This run uses the IHP SG13G2 PDK with a modified .lib file. The gates' delay, capacitance and power values were changed, so the results differ from those of the original IHP SG13G2. The other PDK files (.lef, .gds, wire RC) are unchanged.

[src/rtl/operand_fetch_ctrl_if.sv]
// ---------------------------------------------------------------------------
// operand_fetch_ctrl_if : start/memory/operand-pair bus of operand_fetch_ctrl
// Revision: 1.0
// ---------------------------------------------------------------------------
`default_nettype none

interface operand_fetch_ctrl_if #(
  parameter int SIZE_DATA = 8,
  parameter int SIZE_ADDR = 8
);
  logic                 i_start;
  logic [SIZE_ADDR-1:0] i_base_addr;
  logic [SIZE_ADDR-1:0] i_num_pairs;
  logic [SIZE_ADDR-1:0] o_mem_addr;
  logic                 o_mem_rd_en;
  logic [SIZE_DATA-1:0] i_mem_data;
  logic [SIZE_DATA-1:0] o_data_a;
  logic [SIZE_DATA-1:0] o_data_b;
  logic                 o_valid;
  logic                 i_ready;
  logic                 o_busy;
  logic                 o_done;

  // master is the fetch controller, slave is the requester/memory/consumer side
  modport master (
    input  i_start, i_base_addr, i_num_pairs, i_mem_data, i_ready,
    output o_mem_addr, o_mem_rd_en, o_data_a, o_data_b, o_valid, o_busy, o_done
  );

  modport slave (
    output i_start, i_base_addr, i_num_pairs, i_mem_data, i_ready,
    input  o_mem_addr, o_mem_rd_en, o_data_a, o_data_b, o_valid, o_busy, o_done
  );
endinterface

`default_nettype wire

[src/rtl/operand_fetch_ctrl.sv]
// ---------------------------------------------------------------------------
// operand_fetch_ctrl : fetches A/B operand pairs from consecutive memory words
// Revision: 1.0
// ---------------------------------------------------------------------------
`default_nettype none

module operand_fetch_ctrl #(
  parameter int SIZE_DATA = 8,
  parameter int SIZE_ADDR = 8
) (
  input  wire logic          i_clk,
  input  wire logic          i_rst_n,
  operand_fetch_ctrl_if.master bus
);

  localparam logic [2:0] S_IDLE    = 3'd0;
  localparam logic [2:0] S_FETCH_A = 3'd1;
  localparam logic [2:0] S_FETCH_B = 3'd2;
  localparam logic [2:0] S_CAPTURE = 3'd3;
  localparam logic [2:0] S_OUTPUT  = 3'd4;
  localparam logic [2:0] S_DONE    = 3'd5;

  localparam logic [SIZE_ADDR-1:0] c_ONE = SIZE_ADDR'(1);

  logic [2:0]           state_q, state_d;
  logic [SIZE_ADDR-1:0] ptr_q, ptr_d;
  logic [SIZE_ADDR-1:0] remaining_q, remaining_d;
  logic [SIZE_ADDR-1:0] addr_q, addr_d;
  logic [SIZE_DATA-1:0] data_a_q, data_a_d;
  logic [SIZE_DATA-1:0] data_b_q, data_b_d;

  always_ff @(posedge i_clk or negedge i_rst_n) begin
    if (!i_rst_n) begin
      state_q     <= S_IDLE;
      ptr_q       <= '0;
      remaining_q <= '0;
      addr_q      <= '0;
      data_a_q    <= '0;
      data_b_q    <= '0;
    end else begin
      state_q     <= state_d;
      ptr_q       <= ptr_d;
      remaining_q <= remaining_d;
      addr_q      <= addr_d;
      data_a_q    <= data_a_d;
      data_b_q    <= data_b_d;
    end
  end

  always_comb begin
    state_d     = state_q;
    ptr_d       = ptr_q;
    remaining_d = remaining_q;
    addr_d      = addr_q;
    data_a_d    = data_a_q;
    data_b_d    = data_b_q;
    case (state_q)
      S_IDLE: begin
        if (bus.i_start) begin
          ptr_d       = bus.i_base_addr;
          remaining_d = bus.i_num_pairs;
          state_d     = (bus.i_num_pairs == '0) ? S_DONE : S_FETCH_A;
        end
      end
      S_FETCH_A: begin
        addr_d  = ptr_q;
        ptr_d   = ptr_q + c_ONE;
        state_d = S_FETCH_B;
      end
      S_FETCH_B: begin
        // word read in FETCH_A arrives now
        addr_d   = ptr_q;
        data_a_d = bus.i_mem_data;
        ptr_d    = ptr_q + c_ONE;
        state_d  = S_CAPTURE;
      end
      S_CAPTURE: begin
        data_b_d = bus.i_mem_data;
        state_d  = S_OUTPUT;
      end
      S_OUTPUT: begin
        if (bus.i_ready) begin
          remaining_d = remaining_q - c_ONE;
          state_d     = (remaining_q == c_ONE) ? S_DONE : S_FETCH_A;
        end
      end
      S_DONE:  state_d = S_IDLE;
      default: state_d = S_IDLE;
    endcase
  end

  // addr_q remembers the last issued address so the bus holds it between reads
  always_comb begin
    bus.o_mem_rd_en = (state_q == S_FETCH_A) || (state_q == S_FETCH_B);
    bus.o_mem_addr  = bus.o_mem_rd_en ? ptr_q : addr_q;
    bus.o_data_a    = data_a_q;
    bus.o_data_b    = data_b_q;
    bus.o_valid     = (state_q == S_OUTPUT);
    bus.o_busy      = (state_q != S_IDLE);
    bus.o_done      = (state_q == S_DONE);
  end

endmodule

`default_nettype wire

[src/flat_wrapper.sv]
// flat-port wrapper written by rule: the top's interface ports become plain ports
module operand_fetch_ctrl_flat 
#(
  parameter int SIZE_DATA = 8,
  parameter int SIZE_ADDR = 8
)
  (i_clk, i_rst_n, bus_i_start, bus_i_base_addr, bus_i_num_pairs, bus_i_mem_data, bus_i_ready, bus_o_mem_addr, bus_o_mem_rd_en, bus_o_data_a, bus_o_data_b, bus_o_valid, bus_o_busy, bus_o_done);
  operand_fetch_ctrl_if #(.SIZE_DATA(SIZE_DATA), .SIZE_ADDR(SIZE_ADDR)) bus_i ();
  input  wire logic i_clk;
  input  wire logic i_rst_n;
  input wire logic [$bits(bus_i.i_start)-1:0] bus_i_start;
  input wire logic [$bits(bus_i.i_base_addr)-1:0] bus_i_base_addr;
  input wire logic [$bits(bus_i.i_num_pairs)-1:0] bus_i_num_pairs;
  input wire logic [$bits(bus_i.i_mem_data)-1:0] bus_i_mem_data;
  input wire logic [$bits(bus_i.i_ready)-1:0] bus_i_ready;
  output wire logic [$bits(bus_i.o_mem_addr)-1:0] bus_o_mem_addr;
  output wire logic [$bits(bus_i.o_mem_rd_en)-1:0] bus_o_mem_rd_en;
  output wire logic [$bits(bus_i.o_data_a)-1:0] bus_o_data_a;
  output wire logic [$bits(bus_i.o_data_b)-1:0] bus_o_data_b;
  output wire logic [$bits(bus_i.o_valid)-1:0] bus_o_valid;
  output wire logic [$bits(bus_i.o_busy)-1:0] bus_o_busy;
  output wire logic [$bits(bus_i.o_done)-1:0] bus_o_done;
  assign bus_i.i_start = bus_i_start;
  assign bus_i.i_base_addr = bus_i_base_addr;
  assign bus_i.i_num_pairs = bus_i_num_pairs;
  assign bus_i.i_mem_data = bus_i_mem_data;
  assign bus_i.i_ready = bus_i_ready;
  assign bus_o_mem_addr = bus_i.o_mem_addr;
  assign bus_o_mem_rd_en = bus_i.o_mem_rd_en;
  assign bus_o_data_a = bus_i.o_data_a;
  assign bus_o_data_b = bus_i.o_data_b;
  assign bus_o_valid = bus_i.o_valid;
  assign bus_o_busy = bus_i.o_busy;
  assign bus_o_done = bus_i.o_done;
  operand_fetch_ctrl #(.SIZE_DATA(SIZE_DATA), .SIZE_ADDR(SIZE_ADDR)) u_core (.i_clk(i_clk), .i_rst_n(i_rst_n), .bus(bus_i));
endmodule
[config.mk]
export PLATFORM = ihp-sg13g2
export DESIGN_NAME = operand_fetch_ctrl_flat
export DESIGN_NICKNAME = d
export VERILOG_FILES = /design/src/rtl/operand_fetch_ctrl_if.sv /design/src/rtl/operand_fetch_ctrl.sv /design/src/flat_wrapper.sv
export SDC_FILE = /design/constraint.sdc
export NUM_CORES = 1
export LEC_CHECK = 0
export ABC_AREA = 0
export BUFFER_PORTS_ARGS = -buffer_cell sg13g2_buf_2
export CAP_MARGIN = 20
export CORE_ASPECT_RATIO = 0.9
export CORE_MARGIN = 25
export CORE_UTILIZATION = 50
export CTS_CLUSTER_SIZE = 5
export DETAILED_ROUTE_END_ITERATION = 16
export GPL_TIMING_DRIVEN = 0
export LIB_FILES = /design/modified/sg13g2_stdcell_typ_1p20V_25C.lib
export PLACE_DENSITY = 0.82
export SYNTH_ARGS = -nofsm -noshare
export SYNTH_HDL_FRONTEND = slang
export SYNTH_SLANG_ARGS = --single-unit
[constraint.sdc]
create_clock -name i_clk -period 1.3 [get_ports i_clk]
set_input_delay 0.065 -clock i_clk [delete_from_list [all_inputs] [get_ports i_clk]]
set_output_delay 0.065 -clock i_clk [all_outputs]
set_load 0.05 [all_outputs]
[ihp-sg13g2_excerpts/config.mk]
# Excerpt of ihp-sg13g2/config.mk
# The design's config.mk overrides what is set with ?=.
export DONT_USE_CELLS += \
sg13g2_lgcp_1 \
sg13g2_sighold \
sg13g2_slgcp_1 \
sg13g2_dfrbp_2
export CORE_MARGIN ?= 17.5
export PLACE_DENSITY ?= 0.65
export MIN_ROUTING_LAYER    ?= Metal2
export MAX_ROUTING_LAYER    ?= Metal5
[ihp-sg13g2_excerpts/tech.lef]
# Excerpt of ihp-sg13g2/lef/sg13g2_tech.lef
LAYER Metal2
  TYPE ROUTING ;
  DIRECTION VERTICAL ;
  PITCH 0.48 ;
  WIDTH 0.20 ;
END Metal2
LAYER Metal3
  TYPE ROUTING ;
  DIRECTION HORIZONTAL ;
  PITCH 0.42 ;
  WIDTH 0.20 ;
END Metal3
LAYER Metal4
  TYPE ROUTING ;
  DIRECTION VERTICAL ;
  PITCH 0.48 ;
  WIDTH 0.20 ;
END Metal4
LAYER Metal5
  TYPE ROUTING ;
  DIRECTION HORIZONTAL ;
  PITCH 0.42 ;
  WIDTH 0.20 ;
END Metal5
# Excerpt of ihp-sg13g2/lef/sg13g2_stdcell.lef
SITE CoreSite
  CLASS CORE ;
  SIZE 0.48 BY 3.78 ;
END CoreSite
[ihp-sg13g2_excerpts/setRC.tcl]
# Excerpt of ihp-sg13g2/setRC.tcl
# Resistance in kohm and capacitance in pF, per um of wire. Final timing uses extracted values instead.
set_layer_rc -layer Metal2 -resistance 2.53519E-03 -capacitance 1.69121E-04
set_layer_rc -layer Metal3 -resistance 1.54329E-03 -capacitance 1.82832E-04
set_layer_rc -layer Metal4 -resistance 6.31424E-04 -capacitance 1.66454E-04
set_layer_rc -layer Metal5 -resistance 6.84051E-04 -capacitance 8.57431E-05
set_wire_rc -signal -resistance 2.07259E-03 -capacitance 1.73072E-04
set_wire_rc -clock -resistance 2.48603E-03 -capacitance 1.44812E-04
[ihp-sg13g2_excerpts/modified/cells.lib]
/* modified .lib (not the original values) */
/* Excerpt of the modified library that the flow read. It holds, for a selection of cell families,
   the type with the most instances after synthesis (run 1). It also covers part of the worst setup
   path after layout (run 1). Some of that path's arcs have their delay table, with only the index
   points near the path's slews and loads. Where several tables fit an arc's edges, the slowest sets
   its delay; tables that set no delay on this path are left out. Further tables are examples, with
   their first few index points only. Everything else is left out. */
/* /design/modified/sg13g2_stdcell_typ_1p20V_25C.lib (modified) */
library (sg13g2_stdcell_typ_1p20V_25C) {
  delay_model : table_lookup;
  capacitive_load_unit (1,pf);
  leakage_power_unit : "1pW";
  time_unit : "1ns";
  voltage_unit : "1V";
  input_threshold_pct_fall : 50;
  input_threshold_pct_rise : 50;
  nom_voltage : 1.2;
  output_threshold_pct_fall : 50;
  output_threshold_pct_rise : 50;
  slew_lower_threshold_pct_fall : 20;
  slew_lower_threshold_pct_rise : 20;
  slew_upper_threshold_pct_fall : 80;
  slew_upper_threshold_pct_rise : 80;
  power_lut_template (POWER_7x7ds1) {
    variable_1 : input_transition_time;
    variable_2 : total_output_net_capacitance;
  }
  lu_table_template (TIMING_DELAY_7x7ds1) {
    variable_1 : input_net_transition;
    variable_2 : total_output_net_capacitance;
  }
  power_lut_template (passive_POWER_7x1ds1) {
    variable_1 : input_transition_time;
  }
  cell (sg13g2_a21oi_1) {
    area : 9.072;
    cell_leakage_power : 48.0803;
    pin (Y) {
      direction : "output";
      function : "!((A1*A2)+B1)";
      timing () {
        related_pin : "A1";
        timing_sense : negative_unate;
        timing_type : combinational;
        cell_rise (TIMING_DELAY_7x7ds1) {
          index_1 ("0.0186, 0.0966");
          index_2 ("0.001, 0.0234, 0.039");
          values ( \
            "0.0572304, 0.218018, 0.327858", \
            "0.0886303, 0.257618, 0.367975" \
          );
        }
      }
    }
    pin (A1) {
      direction : "input";
      capacitance : 0.00262211;
      rise_capacitance : 0.00259775;
      fall_capacitance : 0.00264647;
    }
    pin (A2) {
      direction : "input";
      capacitance : 0.00265306;
      rise_capacitance : 0.00269336;
      fall_capacitance : 0.00261275;
    }
    pin (B1) {
      direction : "input";
      capacitance : 0.00250411;
      rise_capacitance : 0.00256546;
      fall_capacitance : 0.00244278;
    }
  }
  cell (sg13g2_and2_1) {
    area : 9.072;
    cell_leakage_power : 67.4289;
    pin (X) {
      direction : "output";
      function : "(A*B)";
      timing () {
        related_pin : "A";
        timing_sense : positive_unate;
        timing_type : combinational;
        cell_rise (TIMING_DELAY_7x7ds1) {
          index_1 ("0.0186, 0.0966, 0.174");
          index_2 ("0.001, 0.0234");
          values ( \
            "0.0662975, 0.135082", \
            "0.0984872, 0.168245", \
            "0.119611, 0.190195" \
          );
        }
      }
    }
    pin (A) {
      direction : "input";
      capacitance : 0.00244086;
      rise_capacitance : 0.0024426;
      fall_capacitance : 0.00243911;
    }
    pin (B) {
      direction : "input";
      capacitance : 0.00243468;
      rise_capacitance : 0.00248592;
      fall_capacitance : 0.00238343;
    }
  }
  cell (sg13g2_buf_1) {
    area : 7.2576;
    cell_leakage_power : 50.7458;
    pin (X) {
      direction : "output";
      function : "A";
    }
    pin (A) {
      direction : "input";
      capacitance : 0.00235393;
      rise_capacitance : 0.00238444;
      fall_capacitance : 0.00232341;
    }
  }
  cell (sg13g2_buf_2) {
    area : 9.072;
    pin (X) {
      direction : "output";
      function : "A";
      timing () {
        related_pin : "A";
        timing_sense : positive_unate;
        timing_type : combinational;
        cell_rise (TIMING_DELAY_7x7ds1) {
          index_1 ("0.0186, 0.0966, 0.174");
          index_2 ("0.001, 0.0468, 0.078");
          values ( \
            "0.0527042, 0.11863, 0.159769", \
            "0.0878979, 0.15484, 0.195934", \
            "0.110669, 0.179003, 0.22016" \
          );
        }
      }
    }
    pin (A) {
      direction : "input";
      capacitance : 0.00272403;
      rise_capacitance : 0.00276952;
      fall_capacitance : 0.00267854;
    }
  }
  cell (sg13g2_buf_8) {
    area : 23.5872;
    pin (X) {
      direction : "output";
      function : "A";
      timing () {
        related_pin : "A";
        timing_sense : positive_unate;
        timing_type : combinational;
        cell_rise (TIMING_DELAY_7x7ds1) {
          index_1 ("0.0186, 0.0966");
          index_2 ("0.001, 0.1872, 0.312");
          values ( \
            "0.0525182, 0.120988, 0.162223", \
            "0.0880578, 0.157633, 0.198728" \
          );
        }
      }
    }
    pin (A) {
      direction : "input";
      capacitance : 0.00890841;
      rise_capacitance : 0.0090572;
      fall_capacitance : 0.00875963;
    }
  }
  cell (sg13g2_dfrbpq_1) {
    area : 48.9888;
    cell_leakage_power : 423.728;
    pin (Q) {
      direction : "output";
      function : "IQ";
    }
    pin (CLK) {
      direction : "input";
      capacitance : 0.00216035;
      rise_capacitance : 0.00231609;
      fall_capacitance : 0.00197865;
      internal_power () {
        rise_power (passive_POWER_7x1ds1) {
          index_1 ("0.0186, 0.0966");
          values ( \
            "0.0079537, 0.00767556" \
          );
        }
      }
    }
    pin (D) {
      direction : "input";
      capacitance : 0.0011073;
      rise_capacitance : 0.00109943;
      fall_capacitance : 0.00111518;
    }
    pin (RESET_B) {
      direction : "input";
      capacitance : 0.00396759;
      rise_capacitance : 0.00397534;
      fall_capacitance : 0.00396114;
    }
    ff (IQ,IQN) {
      clear : "RESET_B'";
      clocked_on : "CLK";
      next_state : "D";
    }
  }
  cell (sg13g2_dfrbpq_2) {
    area : 50.8032;
    pin (Q) {
      direction : "output";
      function : "IQ";
      timing () {
        related_pin : "CLK";
        timing_sense : non_unate;
        timing_type : rising_edge;
        cell_fall (TIMING_DELAY_7x7ds1) {
          index_1 ("0.0186, 0.0966");
          index_2 ("0.001, 0.0468");
          values ( \
            "0.160124, 0.220002", \
            "0.196198, 0.256007" \
          );
        }
      }
    }
    pin (CLK) {
      direction : "input";
      capacitance : 0.00216767;
      rise_capacitance : 0.00232367;
      fall_capacitance : 0.00198565;
    }
    pin (D) {
      direction : "input";
      capacitance : 0.00111016;
      rise_capacitance : 0.0011024;
      fall_capacitance : 0.00111793;
    }
    pin (RESET_B) {
      direction : "input";
      capacitance : 0.00400196;
      rise_capacitance : 0.00401004;
      fall_capacitance : 0.00399523;
    }
    ff (IQ,IQN) {
      clear : "RESET_B'";
      clocked_on : "CLK";
      next_state : "D";
    }
  }
  cell (sg13g2_inv_1) {
    area : 5.4432;
    cell_leakage_power : 28.9815;
    pin (Y) {
      direction : "output";
      function : "!(A)";
      timing () {
        related_pin : "A";
        timing_sense : negative_unate;
        timing_type : combinational;
        cell_rise (TIMING_DELAY_7x7ds1) {
          index_1 ("0.0186, 0.0966");
          index_2 ("0.001, 0.0234");
          values ( \
            "0.0339318, 0.14008", \
            "0.0657251, 0.210175" \
          );
        }
      }
    }
    pin (A) {
      direction : "input";
      capacitance : 0.00295347;
      rise_capacitance : 0.00300678;
      fall_capacitance : 0.00290018;
    }
  }
  cell (sg13g2_mux2_1) {
    area : 18.144;
    cell_leakage_power : 221.705;
    pin (X) {
      direction : "output";
      function : "(!S*A0)+(S*A1)";
      timing () {
        related_pin : "S";
        timing_sense : negative_unate;
        timing_type : combinational;
        when : "(A0 * !A1)";
        cell_fall (TIMING_DELAY_7x7ds1) {
          index_1 ("0.0186, 0.0966, 0.174");
          index_2 ("0.001, 0.0234");
          values ( \
            "0.148309, 0.219012", \
            "0.184031, 0.254657", \
            "0.206795, 0.277294" \
          );
        }
      }
      internal_power () {
        related_pin : "S";
        rise_power (POWER_7x7ds1) {
          index_1 ("0.0186, 0.0966, 0.174");
          index_2 ("0.001, 0.0234, 0.039");
          values ( \
            "0.00635374, 0.00662016, 0.00663941", \
            "0.0062898, 0.00654271, 0.00658359", \
            "0.00626796, 0.00647131, 0.00651443" \
          );
        }
      }
    }
    pin (A0) {
      direction : "input";
      capacitance : 0.00289177;
      rise_capacitance : 0.00293593;
      fall_capacitance : 0.0028476;
    }
    pin (A1) {
      direction : "input";
      capacitance : 0.00299999;
      rise_capacitance : 0.00304398;
      fall_capacitance : 0.00295601;
    }
    pin (S) {
      direction : "input";
      capacitance : 0.00525232;
      rise_capacitance : 0.00530045;
      fall_capacitance : 0.00520419;
    }
  }
  cell (sg13g2_nand2_1) {
    area : 7.2576;
    cell_leakage_power : 42.2477;
    pin (Y) {
      direction : "output";
      function : "!(A*B)";
      timing () {
        related_pin : "A";
        timing_sense : negative_unate;
        timing_type : combinational;
        cell_rise (TIMING_DELAY_7x7ds1) {
          index_1 ("0.0186, 0.0966");
          index_2 ("0.001, 0.0234, 0.039");
          values ( \
            "0.0345314, 0.132028, 0.197746", \
            "0.0664325, 0.19686, 0.264922" \
          );
        }
      }
    }
    pin (A) {
      direction : "input";
      capacitance : 0.00222217;
      rise_capacitance : 0.00225428;
      fall_capacitance : 0.00219005;
    }
    pin (B) {
      direction : "input";
      capacitance : 0.00229315;
      rise_capacitance : 0.00238394;
      fall_capacitance : 0.00220235;
    }
  }
  cell (sg13g2_nor2_2) {
    area : 10.8864;
    pin (Y) {
      direction : "output";
      function : "!(A+B)";
      timing () {
        related_pin : "B";
        timing_sense : negative_unate;
        timing_type : combinational;
        cell_rise (TIMING_DELAY_7x7ds1) {
          index_1 ("0.0966, 0.174");
          index_2 ("0.001, 0.0234");
          values ( \
            "0.0567434, 0.146566", \
            "0.0683606, 0.177774" \
          );
        }
      }
    }
    pin (A) {
      direction : "input";
      capacitance : 0.00446856;
      rise_capacitance : 0.00443335;
      fall_capacitance : 0.00450376;
    }
    pin (B) {
      direction : "input";
      capacitance : 0.00431533;
      rise_capacitance : 0.00442836;
      fall_capacitance : 0.00420228;
    }
  }
  cell (sg13g2_nor3_1) {
    area : 9.072;
    cell_leakage_power : 72.2639;
    pin (Y) {
      direction : "output";
      function : "!(A+B+C)";
    }
    pin (A) {
      direction : "input";
      capacitance : 0.00231845;
      rise_capacitance : 0.002287;
      fall_capacitance : 0.0023499;
    }
    pin (B) {
      direction : "input";
      capacitance : 0.00232714;
      rise_capacitance : 0.00231974;
      fall_capacitance : 0.00233455;
    }
    pin (C) {
      direction : "input";
      capacitance : 0.00223205;
      rise_capacitance : 0.00229166;
      fall_capacitance : 0.00217243;
    }
  }
  cell (sg13g2_o21ai_1) {
    area : 9.072;
    cell_leakage_power : 74.7176;
    pin (Y) {
      direction : "output";
      function : "!((A1+A2)*B1)";
      timing () {
        related_pin : "A1";
        timing_sense : negative_unate;
        timing_type : combinational;
        cell_rise (TIMING_DELAY_7x7ds1) {
          index_1 ("0.0186, 0.0966, 0.174");
          index_2 ("0.001, 0.0234, 0.039");
          values ( \
            "0.108952, 0.364512, 0.539504", \
            "0.155418, 0.417332, 0.592785", \
            "0.185631, 0.462537, 0.638632" \
          );
        }
      }
      internal_power () {
        related_pin : "B1";
        rise_power (POWER_7x7ds1) {
          index_1 ("0.0186, 0.0966");
          index_2 ("0.001, 0.0234");
          values ( \
            "0.00157079, 0.00204713", \
            "0.00142854, 0.00182821" \
          );
        }
      }
    }
    pin (A1) {
      direction : "input";
      capacitance : 0.00397843;
      rise_capacitance : 0.00408773;
      fall_capacitance : 0.00386913;
    }
    pin (A2) {
      direction : "input";
      capacitance : 0.00394191;
      rise_capacitance : 0.0041625;
      fall_capacitance : 0.00372132;
    }
    pin (B1) {
      direction : "input";
      capacitance : 0.00378736;
      rise_capacitance : 0.00389355;
      fall_capacitance : 0.00368118;
    }
  }
  cell (sg13g2_or4_1) {
    area : 14.5152;
    cell_leakage_power : 80.6709;
    pin (X) {
      direction : "output";
      function : "(A+B+C+D)";
      timing () {
        related_pin : "A";
        timing_sense : positive_unate;
        timing_type : combinational;
        cell_rise (TIMING_DELAY_7x7ds1) {
          index_1 ("0.0186, 0.0966");
          index_2 ("0.001, 0.0234, 0.039");
          values ( \
            "0.086464, 0.175604, 0.232161", \
            "0.141606, 0.230551, 0.287127" \
          );
        }
      }
    }
    pin (A) {
      direction : "input";
      capacitance : 0.00274312;
      rise_capacitance : 0.00275708;
      fall_capacitance : 0.00272916;
    }
    pin (B) {
      direction : "input";
      capacitance : 0.00264698;
      rise_capacitance : 0.00268419;
      fall_capacitance : 0.00260978;
    }
    pin (C) {
      direction : "input";
      capacitance : 0.00261225;
      rise_capacitance : 0.00266629;
      fall_capacitance : 0.00255823;
    }
    pin (D) {
      direction : "input";
      capacitance : 0.00252523;
      rise_capacitance : 0.00263576;
      fall_capacitance : 0.00241469;
    }
  }
  cell (sg13g2_xnor2_1) {
    area : 14.5152;
    cell_leakage_power : 93.4882;
    pin (Y) {
      direction : "output";
      function : "!(A^B)";
      timing () {
        related_pin : "A";
        timing_sense : positive_unate;
        timing_type : combinational;
        when : "B";
        cell_fall (TIMING_DELAY_7x7ds1) {
          index_1 ("0.0186, 0.0966, 0.174");
          index_2 ("0.001, 0.0234, 0.039");
          values ( \
            "0.110349, 0.260323, 0.359952", \
            "0.165438, 0.315726, 0.415586", \
            "0.20177, 0.352799, 0.45255" \
          );
        }
      }
    }
    pin (A) {
      direction : "input";
      capacitance : 0.00500339;
      rise_capacitance : 0.00503293;
      fall_capacitance : 0.00497385;
    }
    pin (B) {
      direction : "input";
      capacitance : 0.0045286;
      rise_capacitance : 0.00454755;
      fall_capacitance : 0.00450964;
    }
  }
}
# results with the modified .lib
# The excerpt's cells in the synthesized netlist (run 1)
# synth_cell_usage
lib_cell	count	area_um2
dfrbpq_1	43	2106.5
mux2_1	27	489.9
o21ai_1	24	217.7
a21oi_1	14	127.0
inv_1	12	65.3
nor3_1	8	72.6
buf_1	8	58.1
nand2_1	8	58.1
and2_1	5	45.4
buf_2	2	18.1
or4_1	1	14.5
xnor2_1	1	14.5
nor2_2	1	10.9
other types (16)	48	513.2
total	202	3811.8

# Slew, load and delay along the final worst setup path (run 1)
# Loads are pin plus wire capacitance. Wire resistance can move a delay away from a plain table lookup.
# layout_launch
path_kind	reg-to-output
launch_clock_arrival_ns	0.2022
# layout_arcs
lib_cell	pins	edge_in_out	wire_delay_in_ns	input_slew_ns	fanout	output_load_pF	arc_delay_ns
dfrbpq_2	CLK->Q	rise->fall	0.0000	0.0403	3	0.0168	0.1907
buf_8	A->X	fall->fall	0.0002	0.0370	8	0.0341	0.0784
xnor2_1	A->Y	fall->fall	0.0004	0.0263	2	0.0091	0.1698
nor2_2	B->Y	fall->rise	0.0001	0.1096	2	0.0065	0.0814
buf_2	A->X	rise->rise	0.0000	0.0665	2	0.0166	0.0968
buf_8	A->X	rise->rise	0.0002	0.0425	8	0.0578	0.0842
mux2_1	S->X	rise->fall	0.0002	0.0388	2	0.0149	0.2014
buf_8	A->X	fall->fall	0.0002	0.0743	1	0.0532	0.1012
# layout_path_end
arrival_time_ns	1.2083
required_ns	1.2350
path_slack_ns	0.0267

# results with the modified .lib
==> results of run 1 <==
layer usage:
metal / vias to the layer above / GRT usage
Metal5: - / 0
Metal4: 5 / 0
Metal3: 58 / 0.09053
Metal2: 850 / 0.1578
Metal1: 979 / -
flip-flops by register name, indices dropped and copies added, names as in the netlist:
| signal | flops |
|---|---|
| u_core.ptr_q | 8 |
| u_core.bus.o_data_a | 8 |
| u_core.addr_q | 8 |
| u_core.remaining_q | 8 |
| u_core.state_q | 3 |
| u_core.bus.o_data_b | 8 |
power breakdown:
group	switching, mW	total, mW	internal [mW]
logic	1.95	2.96	1.01
clock network	0.268	0.431	0.163
registers	0.280	2.24	1.96
cells by family (layout without fill, tap and decap cells):
| logic type | Yosys count | after routing |
|---|---|---|
| AND/OR/NAND/NOR | 52 | 52 |
| multiplexers | 27 | 27 |
| AO/OA/AOI/OAI | 54 | 54 |
| buffers and inverters | 25 | 134 |
| flip-flops | 43 | 43 |
| XOR/XNOR | 1 | 1 |
worst max path at each step:
stage / slack [ns] / cells past startpoint / to / startpoint
CTS: -0.05 / 8 / bus_o_mem_addr[0] / u_core.state_q[1]$_DFFE_PN0P_
global route: -0.09 / 6 / u_core.remaining_q[6]$_DFFE_PN0P_ / u_core.remaining_q[2]$_DFFE_PN0P_
floorplan: 0.07 / 8 / u_core.remaining_q[4]$_DFFE_PN0P_ / u_core.state_q[0]$_DFFE_PN0P_
global placement: -0.04 / 6 / u_core.remaining_q[7]$_DFFE_PN0P_ / u_core.state_q[0]$_DFFE_PN0P_
finish: 0.03 / 7 / bus_o_mem_addr[0] / u_core.state_q[0]$_DFFE_PN0P_
detailed placement: -0.26 / 9 / u_core.ptr_q[5]$_DFFE_PN0P_ / u_core.state_q[0]$_DFFE_PN0P_
cell usage in the layout, fill, tap and decap left out, drive strengths merged, types with 3 or more instances in the layout:
master	n
nor2	9
nand4	4
dfrbpq	43
nand2	8
nand3	5
buf	121
a21oi	15
inv	13
o21ai	24
a22oi	7
mux2	27
a21o	6
and3	3
nor4	3
and2	5
nor3	8
worst max-delay path, delay by kind of cell, from the launching register on:
kind | cells | cell delay (ns)
buf+inv | 4 | 0.36
flops | 1 | 0.19
simple gates | 1 | 0.08
xor+xnor | 1 | 0.17
mux | 1 | 0.20
final cells by class:
type | count | area [um2] | share of cell area
repair buffers | 98 | 988.8 | 0.1975
clock buffers | 14 | 166.9 | 0.03335
inverters | 13 | 78.02 | 0.01559
multi-input cells | 134 | 1553 | 0.3103
plain buffers | 9 | 101.6 | 0.02030
flip-flops and latches | 43 | 2117 | 0.4230
metrics by stage:
stage	worst slack, ns	cells	TNS [ns]	util	cell area [um2]
after CTS	-0.04562	299	-0.2516	0.6682	4837
after global placement	-0.03889	257	-0.07692	0.5957	4313
after global routing	-0.09163	311	-0.7895	0.6915	5006
after floorplan	0.06999	202	0	-	3814
final	0.02669	311	0	0.6915	5006
after detailed placement	-0.2646	274	-4.084	0.6128	4436
what timing repair did:
| action | CTS | global route |
|---|---|---|
| cloned | 0 | 0 |
| gates resized for setup | 30 | 25 |
| setup endpoints to repair | 32 | 24 |
| setup buffers | 12 | 16 |
| pin swaps | 6 | 21 |
==> impl_metrics.env, run 1 <==
export IMPL_die_area_mm2=0.01887
export IMPL_r2r_end="u_core.remaining_q[3]$_DFFE_PN0P_"
export IMPL_yosys_area_top_type="dfrbpq_1"
export IMPL_yosys_area_share_simple=0.1266
export IMPL_die_h_um=132.8
export IMPL_crit_top_cell="buf_8"
export IMPL_synth_comb_area_leader="compound AO/OA/AOI/OAI gates"
export IMPL_tightest_slew_ns=0.2755
export IMPL_peakVddDrop_v=0.007444
export IMPL_ys_ff_latch=43
export IMPL_synth_top_cells_by_count="dfrbpq_1, mux2_1, o21ai_1"
export IMPL_routedWlPerCell_um=26.92
export IMPL_n_antenna_cell=0
export IMPL_clock_sinks=43
export IMPL_outcome="completed"
export IMPL_grt_pass1_wl_um=12660
export IMPL_arrival_ns=1.21
export IMPL_grt_pass1_vias=1883
export IMPL_wl_metal3_um=3655
export IMPL_p_per_area_mw_per_mm2=1126
export IMPL_grt_overflow=0
export IMPL_synth_compound_area_frac=0.1418
export IMPL_fillers=336
export IMPL_ant_nets=0
export IMPL_io_pin_count=56
export IMPL_setup_worst_path_end_class="output pin"
export IMPL_synth_main_ff_cell="dfrbpq_1"
export IMPL_drive_above_1_share=0.3087
export IMPL_area_delta_synth_final_pct=31.32
export IMPL_wl_metal4_um=194
export IMPL_worstSetupPathType="reg -> out"
export IMPL_path_cells="buf_8 > xnor2_1 > nor2_2 > buf_2 > buf_8 > mux2_1 > buf_8"
export IMPL_yosysTopAreaCellShare=0.5526
export IMPL_gr_usage_all_layers=0.06021
export IMPL_antenna_found_initial=0
export IMPL_slew_headroom=0.8901
export IMPL_drv_slew=0
export IMPL_rsz0062_at_grt="yes"
export IMPL_gp_congestion=0.5410
export IMPL_core_area_mm2=0.007239
export IMPL_topRoutingLayerUsed="Metal5"
export IMPL_cts_tree="done"
export IMPL_r2r_slack_ns=0.04
export IMPL_dieWidth_um=142.0
export IMPL_critical_path_slowest_cell="mux2_1"
export IMPL_hp_start="bus_i_mem_data[0]"
export IMPL_firstDrtPassIters=4
export IMPL_startpoint_type="flip-flop"
export IMPL_critical_path_peak_fanout=8
export IMPL_drt_metal2_wl_um=4510
export IMPL_drt_total_wl_um=8372
export IMPL_layout_nets=336
export IMPL_hpwl_um=6241
export IMPL_drc=0
export IMPL_syn_instance_count=202
export IMPL_rows=21
export IMPL_io_buffers=55
export IMPL_hold_depth=2
export IMPL_crit_required_ns=1.24
export IMPL_via_per_inst=6.084
export IMPL_synth_xor_area_frac=0.003808
export IMPL_path_clk_slew_ns=0.04
export IMPL_numCtsBuffers=9
export IMPL_cpPeakStageDelay_ns=0.20
export IMPL_num_tap_cells=0
export IMPL_fmax_mhz=785.4
export IMPL_syn_nets=230
export IMPL_hold_path_class="in -> reg"
export IMPL_initial_core_util=0.5266
export IMPL_finalCritPeriodShare=0.9795
export IMPL_ys_seq_area_frac=0.5526
export IMPL_hold_viol_final=0
export IMPL_syn_area_per_cell_um2=18.87
export IMPL_synth_area_leaders="dfrbpq_1, mux2_1, o21ai_1, a21oi_1, a21o_1"
export IMPL_htreeDepth=3
export IMPL_clkLatencyLatePin_ns=0.20
export IMPL_min_period_ns=1.273
export IMPL_hold_end="u_core.bus.o_data_a[0]$_DFFE_PN0P_"
export IMPL_grt_max_degree=9
export IMPL_drv_fanout=0
export IMPL_p_leak_nw=132.6
export IMPL_syn_area_mm2=0.003812
export IMPL_fin_hold_ws_ns=0.05855
export IMPL_setup_viol=0
export IMPL_clockBufferDepth=2
export IMPL_ys_types=29
export IMPL_synth_mux_area_frac=0.1285
export IMPL_fin_skew_ns=0.003622
export IMPL_maxCapViolCount=0
export IMPL_ctsHoldBuffers=0
export IMPL_cts_root_buf="buf_4"
export IMPL_ys_warn_count=1
export IMPL_rr_startpoint="u_core.state_q[0]$_DFFE_PN0P_"
export IMPL_r2r_cells=9
export IMPL_finalPower_mw=5.634
export IMPL_vias=1892
export IMPL_drt_iter0_markers=150
export IMPL_synth_most_common_cell="dfrbpq_1"
No activity file was read; power rests on OpenSTA's default activity.
==> inputs of run 2 (changes only) <==
clock period = 1.58 ns   (was 1.3 ns; I/O delays follow)
# results with the modified .lib
==> impl_metrics.env, run 2 (same netlist as run 1, synthesis figures left out) <==
export IMPL_crit_top_cell="buf_1"
export IMPL_layout_nets=336
export IMPL_vias=1928
export IMPL_hold_path_class="in -> reg"
export IMPL_drv_slew=0
export IMPL_startpoint_type="flip-flop"
export IMPL_antenna_found_initial=0
export IMPL_gr_usage_all_layers=0.06139
export IMPL_path_clk_slew_ns=0.04
export IMPL_drc=0
export IMPL_drt_iter0_markers=150
export IMPL_wl_metal3_um=3759
export IMPL_drt_total_wl_um=8368
export IMPL_fin_skew_ns=0.004586
export IMPL_area_delta_synth_final_pct=26.99
export IMPL_finalPower_mw=4.509
export IMPL_die_area_mm2=0.01887
export IMPL_rr_startpoint="u_core.state_q[1]$_DFFE_PN0P_"
export IMPL_critical_path_slowest_cell="dfrbpq_1"
export IMPL_peakVddDrop_v=0.01434
export IMPL_dieWidth_um=142.0
export IMPL_fin_cells=311
export IMPL_clockBufferDepth=2
export IMPL_grt_overflow=0
export IMPL_num_tap_cells=0
export IMPL_die_h_um=132.8
export IMPL_wl_metal4_um=454
export IMPL_worstSetupPathType="reg -> reg"
export IMPL_dp_cells=275
export IMPL_tightest_slew_ns=0.3164
export IMPL_firstDrtPassIters=4
export IMPL_drv_fanout=0
export IMPL_via_per_inst=6.199
export IMPL_io_pin_count=56
export IMPL_cts_tree="done"
export IMPL_outcome="completed"
export IMPL_slew_headroom=0.8738
export IMPL_ff_latch_area_mm2=0.002107
export IMPL_core_area_mm2=0.007239
export IMPL_initial_core_util=0.5266
export IMPL_fin_util=0.6687
export IMPL_path_cells="buf_4 > buf_8 > xnor2_1 > buf_2 > buf_1 > buf_1 > buf_1 > buf_1 > buf_1 > buf_1 > buf_1 > buf_1 > buf_1 > buf_1 > buf_1 > buf_1 > nor2_1"
export IMPL_grt_max_degree=9
export IMPL_fillers=341
export IMPL_finalCritPeriodShare=0.9353
export IMPL_cpPeakStageDelay_ns=0.17
export IMPL_crit_start="u_core.state_q[1]$_DFFE_PN0P_"
export IMPL_multiInputGateArea_mm2=0.001539
export IMPL_drive_above_1_share=0.2572
export IMPL_final_cell_mix="buf_2, buf_1, dfrbpq_1"
export IMPL_gp_congestion=0.5582
export IMPL_critPathBufInv=15
export IMPL_final_common_cell="buf_2"
export IMPL_fin_hold_ws_ns=0.07008
export IMPL_n_antenna_cell=0
export IMPL_numCtsBuffers=9
export IMPL_cpLargestDelayFamily="buffers and inverters"
export IMPL_ant_nets=0
export IMPL_maxCapViolCount=0
export IMPL_p_leak_nw=138.5
export IMPL_rows=21
export IMPL_r2r_end="u_core.state_q[1]$_DFFE_PN0P_"
export IMPL_crit_cells=17
export IMPL_crit_required_ns=1.67
export IMPL_clkLatencyLatePin_ns=0.21
export IMPL_fmax_mhz=676.7
export IMPL_critical_path_peak_fanout=8
export IMPL_cp_endpoint="u_core.state_q[1]$_DFFE_PN0P_"
export IMPL_io_buffers=55
export IMPL_grt_pass1_vias=1915
export IMPL_clock_sinks=43
export IMPL_htreeDepth=3
export IMPL_hpwl_um=6218
export IMPL_arrival_ns=1.56
export IMPL_p_per_area_mw_per_mm2=931.4
export IMPL_ctsHoldBuffers=0
export IMPL_setup_worst_path_end_class="flip-flop"
export IMPL_routedWlPerCell_um=26.91
export IMPL_setup_viol=0
export IMPL_min_period_ns=1.478
export IMPL_drt_metal2_wl_um=4154
export IMPL_r2r_slack_ns=0.10
export IMPL_grt_pass1_wl_um=12730
export IMPL_cts_root_buf="buf_4"
export IMPL_hold_viol_final=0
export IMPL_r2r_cells=17
run 2: changes by cell type in the layout (fill, tap and decap cells not counted), moves of 2 or more:
| cell | before | now |
|---|---|---|
| buf_8 | 10 | 2 |
| buf_1 | 40 | 46 |
| dfrbpq_1 | 37 | 43 |
| dfrbpq_2 | 6 | 0 |
| buf_2 | 55 | 59 |
| buf_4 | 16 | 14 |
run 2: timing repair:
| item | in CTS | in global routing |
|---|---|---|
| gates resized for setup | 3 | 13 |
| endpoints found under the setup margin | 7 | 21 |
| gates cloned | 0 | 0 |
| pin swaps | 1 | 3 |
| setup buffers | 15 | 9 |
run 2: how the worst min path moves through the flow:
stage                                 start                                 end  slack, ns  depth (start not counted)
after detailed placement  bus_i_mem_data[4]  u_core.bus.o_data_a[4]$_DFFE_PN0P_       0.28                          2
after floorplan                     i_rst_n        u_core.addr_q[0]$_DFFE_PN0P_       0.17                          0
after CTS                 bus_i_mem_data[4]  u_core.bus.o_data_a[4]$_DFFE_PN0P_       0.06                          2
after global routing      bus_i_mem_data[2]  u_core.bus.o_data_a[2]$_DFFE_PN0P_       0.05                          2
after global placement    bus_i_mem_data[0]  u_core.bus.o_data_a[0]$_DFFE_PN0P_       0.28                          2
final                     bus_i_mem_data[2]  u_core.bus.o_data_a[2]$_DFFE_PN0P_       0.07                          2
run 2: power breakdown:
part	switching, mW	internal, mW
Clock	0.216	0.134
Sequential	0.215	1.60
Combinational	1.62	0.725
Total	2.05	2.46
run 2: layout make-up:
class                           count  area share
Buffer                             12     0.02211
Clock buffer                       14     0.03448
Multi-Input combinational cell    134      0.3178
Inverter                           13     0.01574
Sequential cell                    43      0.4352
Timing Repair Buffer               95      0.1747
run 2: metal layers:
layer	vias up	track usage	part of all wire
Metal5	-	0	0
Metal2	867	0.1556	0.50
Metal1	976	-	-
Metal3	85	0.09641	0.45
Metal4	0	0	0.054
run 2: per-stage QoR:
step | cell area (um2) | TNS [ns] | setup WS, ns
final | 4841 | 0 | 0.1023
after floorplan | 3812 | 0 | 0.2511
after global routing | 4841 | -0.01604 | -0.01604
after global placement | 4311 | 0 | 0.2389
after CTS | 4727 | 0 | 0.007234
after detailed placement | 4442 | 0 | 0.02057
==> inputs of run 3 (changes only) <==
CORE_UTILIZATION = 58   (was 50)
PLACE_DENSITY = 0.92   (was 0.82)
# results with the modified .lib
==> impl_metrics.env, run 3 (same netlist as run 1, synthesis figures left out) <==
export IMPL_outcome="completed"
export IMPL_maxCapViolCount=0
export IMPL_drive_above_1_share=0.2755
export IMPL_design_area_mm2=0.004679
export IMPL_fmax_mhz=671.4
export IMPL_tightest_slew_ns=0.2910
export IMPL_path_clk_slew_ns=0.04
export IMPL_setup_viol=0
export IMPL_via_per_inst=6.248
export IMPL_io_pin_count=56
export IMPL_peakVddDrop_v=0.004591
export IMPL_place_area_mm2=0.004427
export IMPL_dieWidth_um=135.5
export IMPL_drt_iter0_markers=119
export IMPL_firstDrtPassIters=4
export IMPL_antenna_found_initial=0
export IMPL_critical_path_peak_fanout=8
export IMPL_final_common_cell="buf_2"
export IMPL_core_area_mm2=0.006102
export IMPL_p_leak_nw=91.58
export IMPL_cts_tree="done"
export IMPL_hpwl_um=6247
export IMPL_vias=1837
export IMPL_routedWlPerCell_um=27.04
export IMPL_finalCritPeriodShare=0.9426
export IMPL_drt_metal2_wl_um=3875
export IMPL_n_antenna_cell=0
export IMPL_drv_slew=0
export IMPL_gp_congestion=0.5667
export IMPL_fin_cells=294
export IMPL_initial_core_util=0.6247
export IMPL_die_area_mm2=0.01719
export IMPL_gr_usage_all_layers=0.06345
export IMPL_num_tap_cells=0
export IMPL_clockBufferDepth=2
export IMPL_drc=0
export IMPL_ant_nets=0
export IMPL_grt_max_degree=9
export IMPL_startpoint_type="flip-flop"
export IMPL_setup_worst_path_end_class="flip-flop"
export IMPL_wl_metal3_um=3834
export IMPL_dp_cells=273
export IMPL_hold_path_class="in -> async"
export IMPL_cts_root_buf="buf_4"
export IMPL_rows=19
export IMPL_fin_skew_ns=0.006362
export IMPL_min_period_ns=1.489
export IMPL_arrival_ns=1.58
export IMPL_fin_hold_ws_ns=0.06266
export IMPL_finalSetupTns_ns=0
export IMPL_layout_nets=319
export IMPL_grt_pass1_vias=1883
export IMPL_crit_required_ns=1.67
export IMPL_io_buffers=55
export IMPL_numCtsBuffers=9
export IMPL_p_per_area_mw_per_mm2=929.6
export IMPL_clkLatencyLatePin_ns=0.21
export IMPL_area_delta_synth_final_pct=22.75
export IMPL_slew_headroom=0.8839
export IMPL_worstSetupPathType="reg -> reg"
export IMPL_drv_fanout=0
export IMPL_final_cell_mix="buf_2, dfrbpq_1, buf_1"
export IMPL_grt_pass1_wl_um=11930
export IMPL_die_h_um=126.9
export IMPL_wl_metal4_um=239
export IMPL_grt_overflow=0
export IMPL_htreeDepth=3
export IMPL_drt_total_wl_um=7949
export IMPL_hold_viol_final=0
export IMPL_clock_sinks=43
run 3: cell type report:
type	instances	area [um2]
multi-input combinational	134	1531
sequential	43	2107
clock buffer	14	166.9
timing repair buffer	78	689.5
inverter	13	78.02
fill	242	1422
buffer	12	107.1
run 3: report_power, final:
group	switching, mW	internal, mW	total, mW
sequential	0.209	1.60	1.81
clock	0.216	0.134	0.350
combinational	1.54	0.645	2.19
run 3: critical path, cell delays in order (launching register included):
cell and delay (ns):
dfrbpq_1 0.19, buf_1 0.14, and3_1 0.17, buf_1 0.14
and4_1 0.24, nand4_1 0.24, o21ai_1 0.14, a21oi_1 0.11
run 3: path summary, 6_finish.rpt:
path                                                    start                                 end  slack (ns)  cells past startpoint
max                               u_core.ptr_q[0]$_DFFE_PN0P_         u_core.ptr_q[7]$_DFFE_PN0P_        0.09                      7
min                                                   i_rst_n  u_core.bus.o_data_b[4]$_DFFE_PN0P_        0.06                      1
max reg2reg                       u_core.ptr_q[0]$_DFFE_PN0P_         u_core.ptr_q[7]$_DFFE_PN0P_        0.09                      7
min reg2reg                u_core.bus.o_data_a[6]$_DFFE_PN0P_  u_core.bus.o_data_a[6]$_DFFE_PN0P_        0.32                      1
max in group asynchronous                             i_rst_n  u_core.bus.o_data_a[1]$_DFFE_PN0P_        1.08                      3
min in group i_clk                          bus_i_mem_data[6]  u_core.bus.o_data_a[6]$_DFFE_PN0P_        0.07                      2
run 3: timing repair:
item,CTS,global route
gates resized for setup,4,8
setup buffers,1,6
hold buffers,0,0
pin swaps,1,4
setup endpoints to repair,9,19
run 3: through the flow:
step	setup slack, ns	power, mW	util
3_5_place_dp	-0.005670	3.942	0.7255
2_1_floorplan	0.2511	3.330	-
6_report	0.09067	4.350	0.7669
3_3_place_gp	0.2509	3.810	0.7065
5_1_grt	-0.002117	4.627	0.7669
4_1_cts	0.003099	4.325	0.7562
run 3: per-layer routing:
layer | track usage | share of wire
Metal4 | 0 | 0.030
Metal2 | 0.1559 | 0.49
Metal5 | 0 | 0
Metal3 | 0.1033 | 0.48
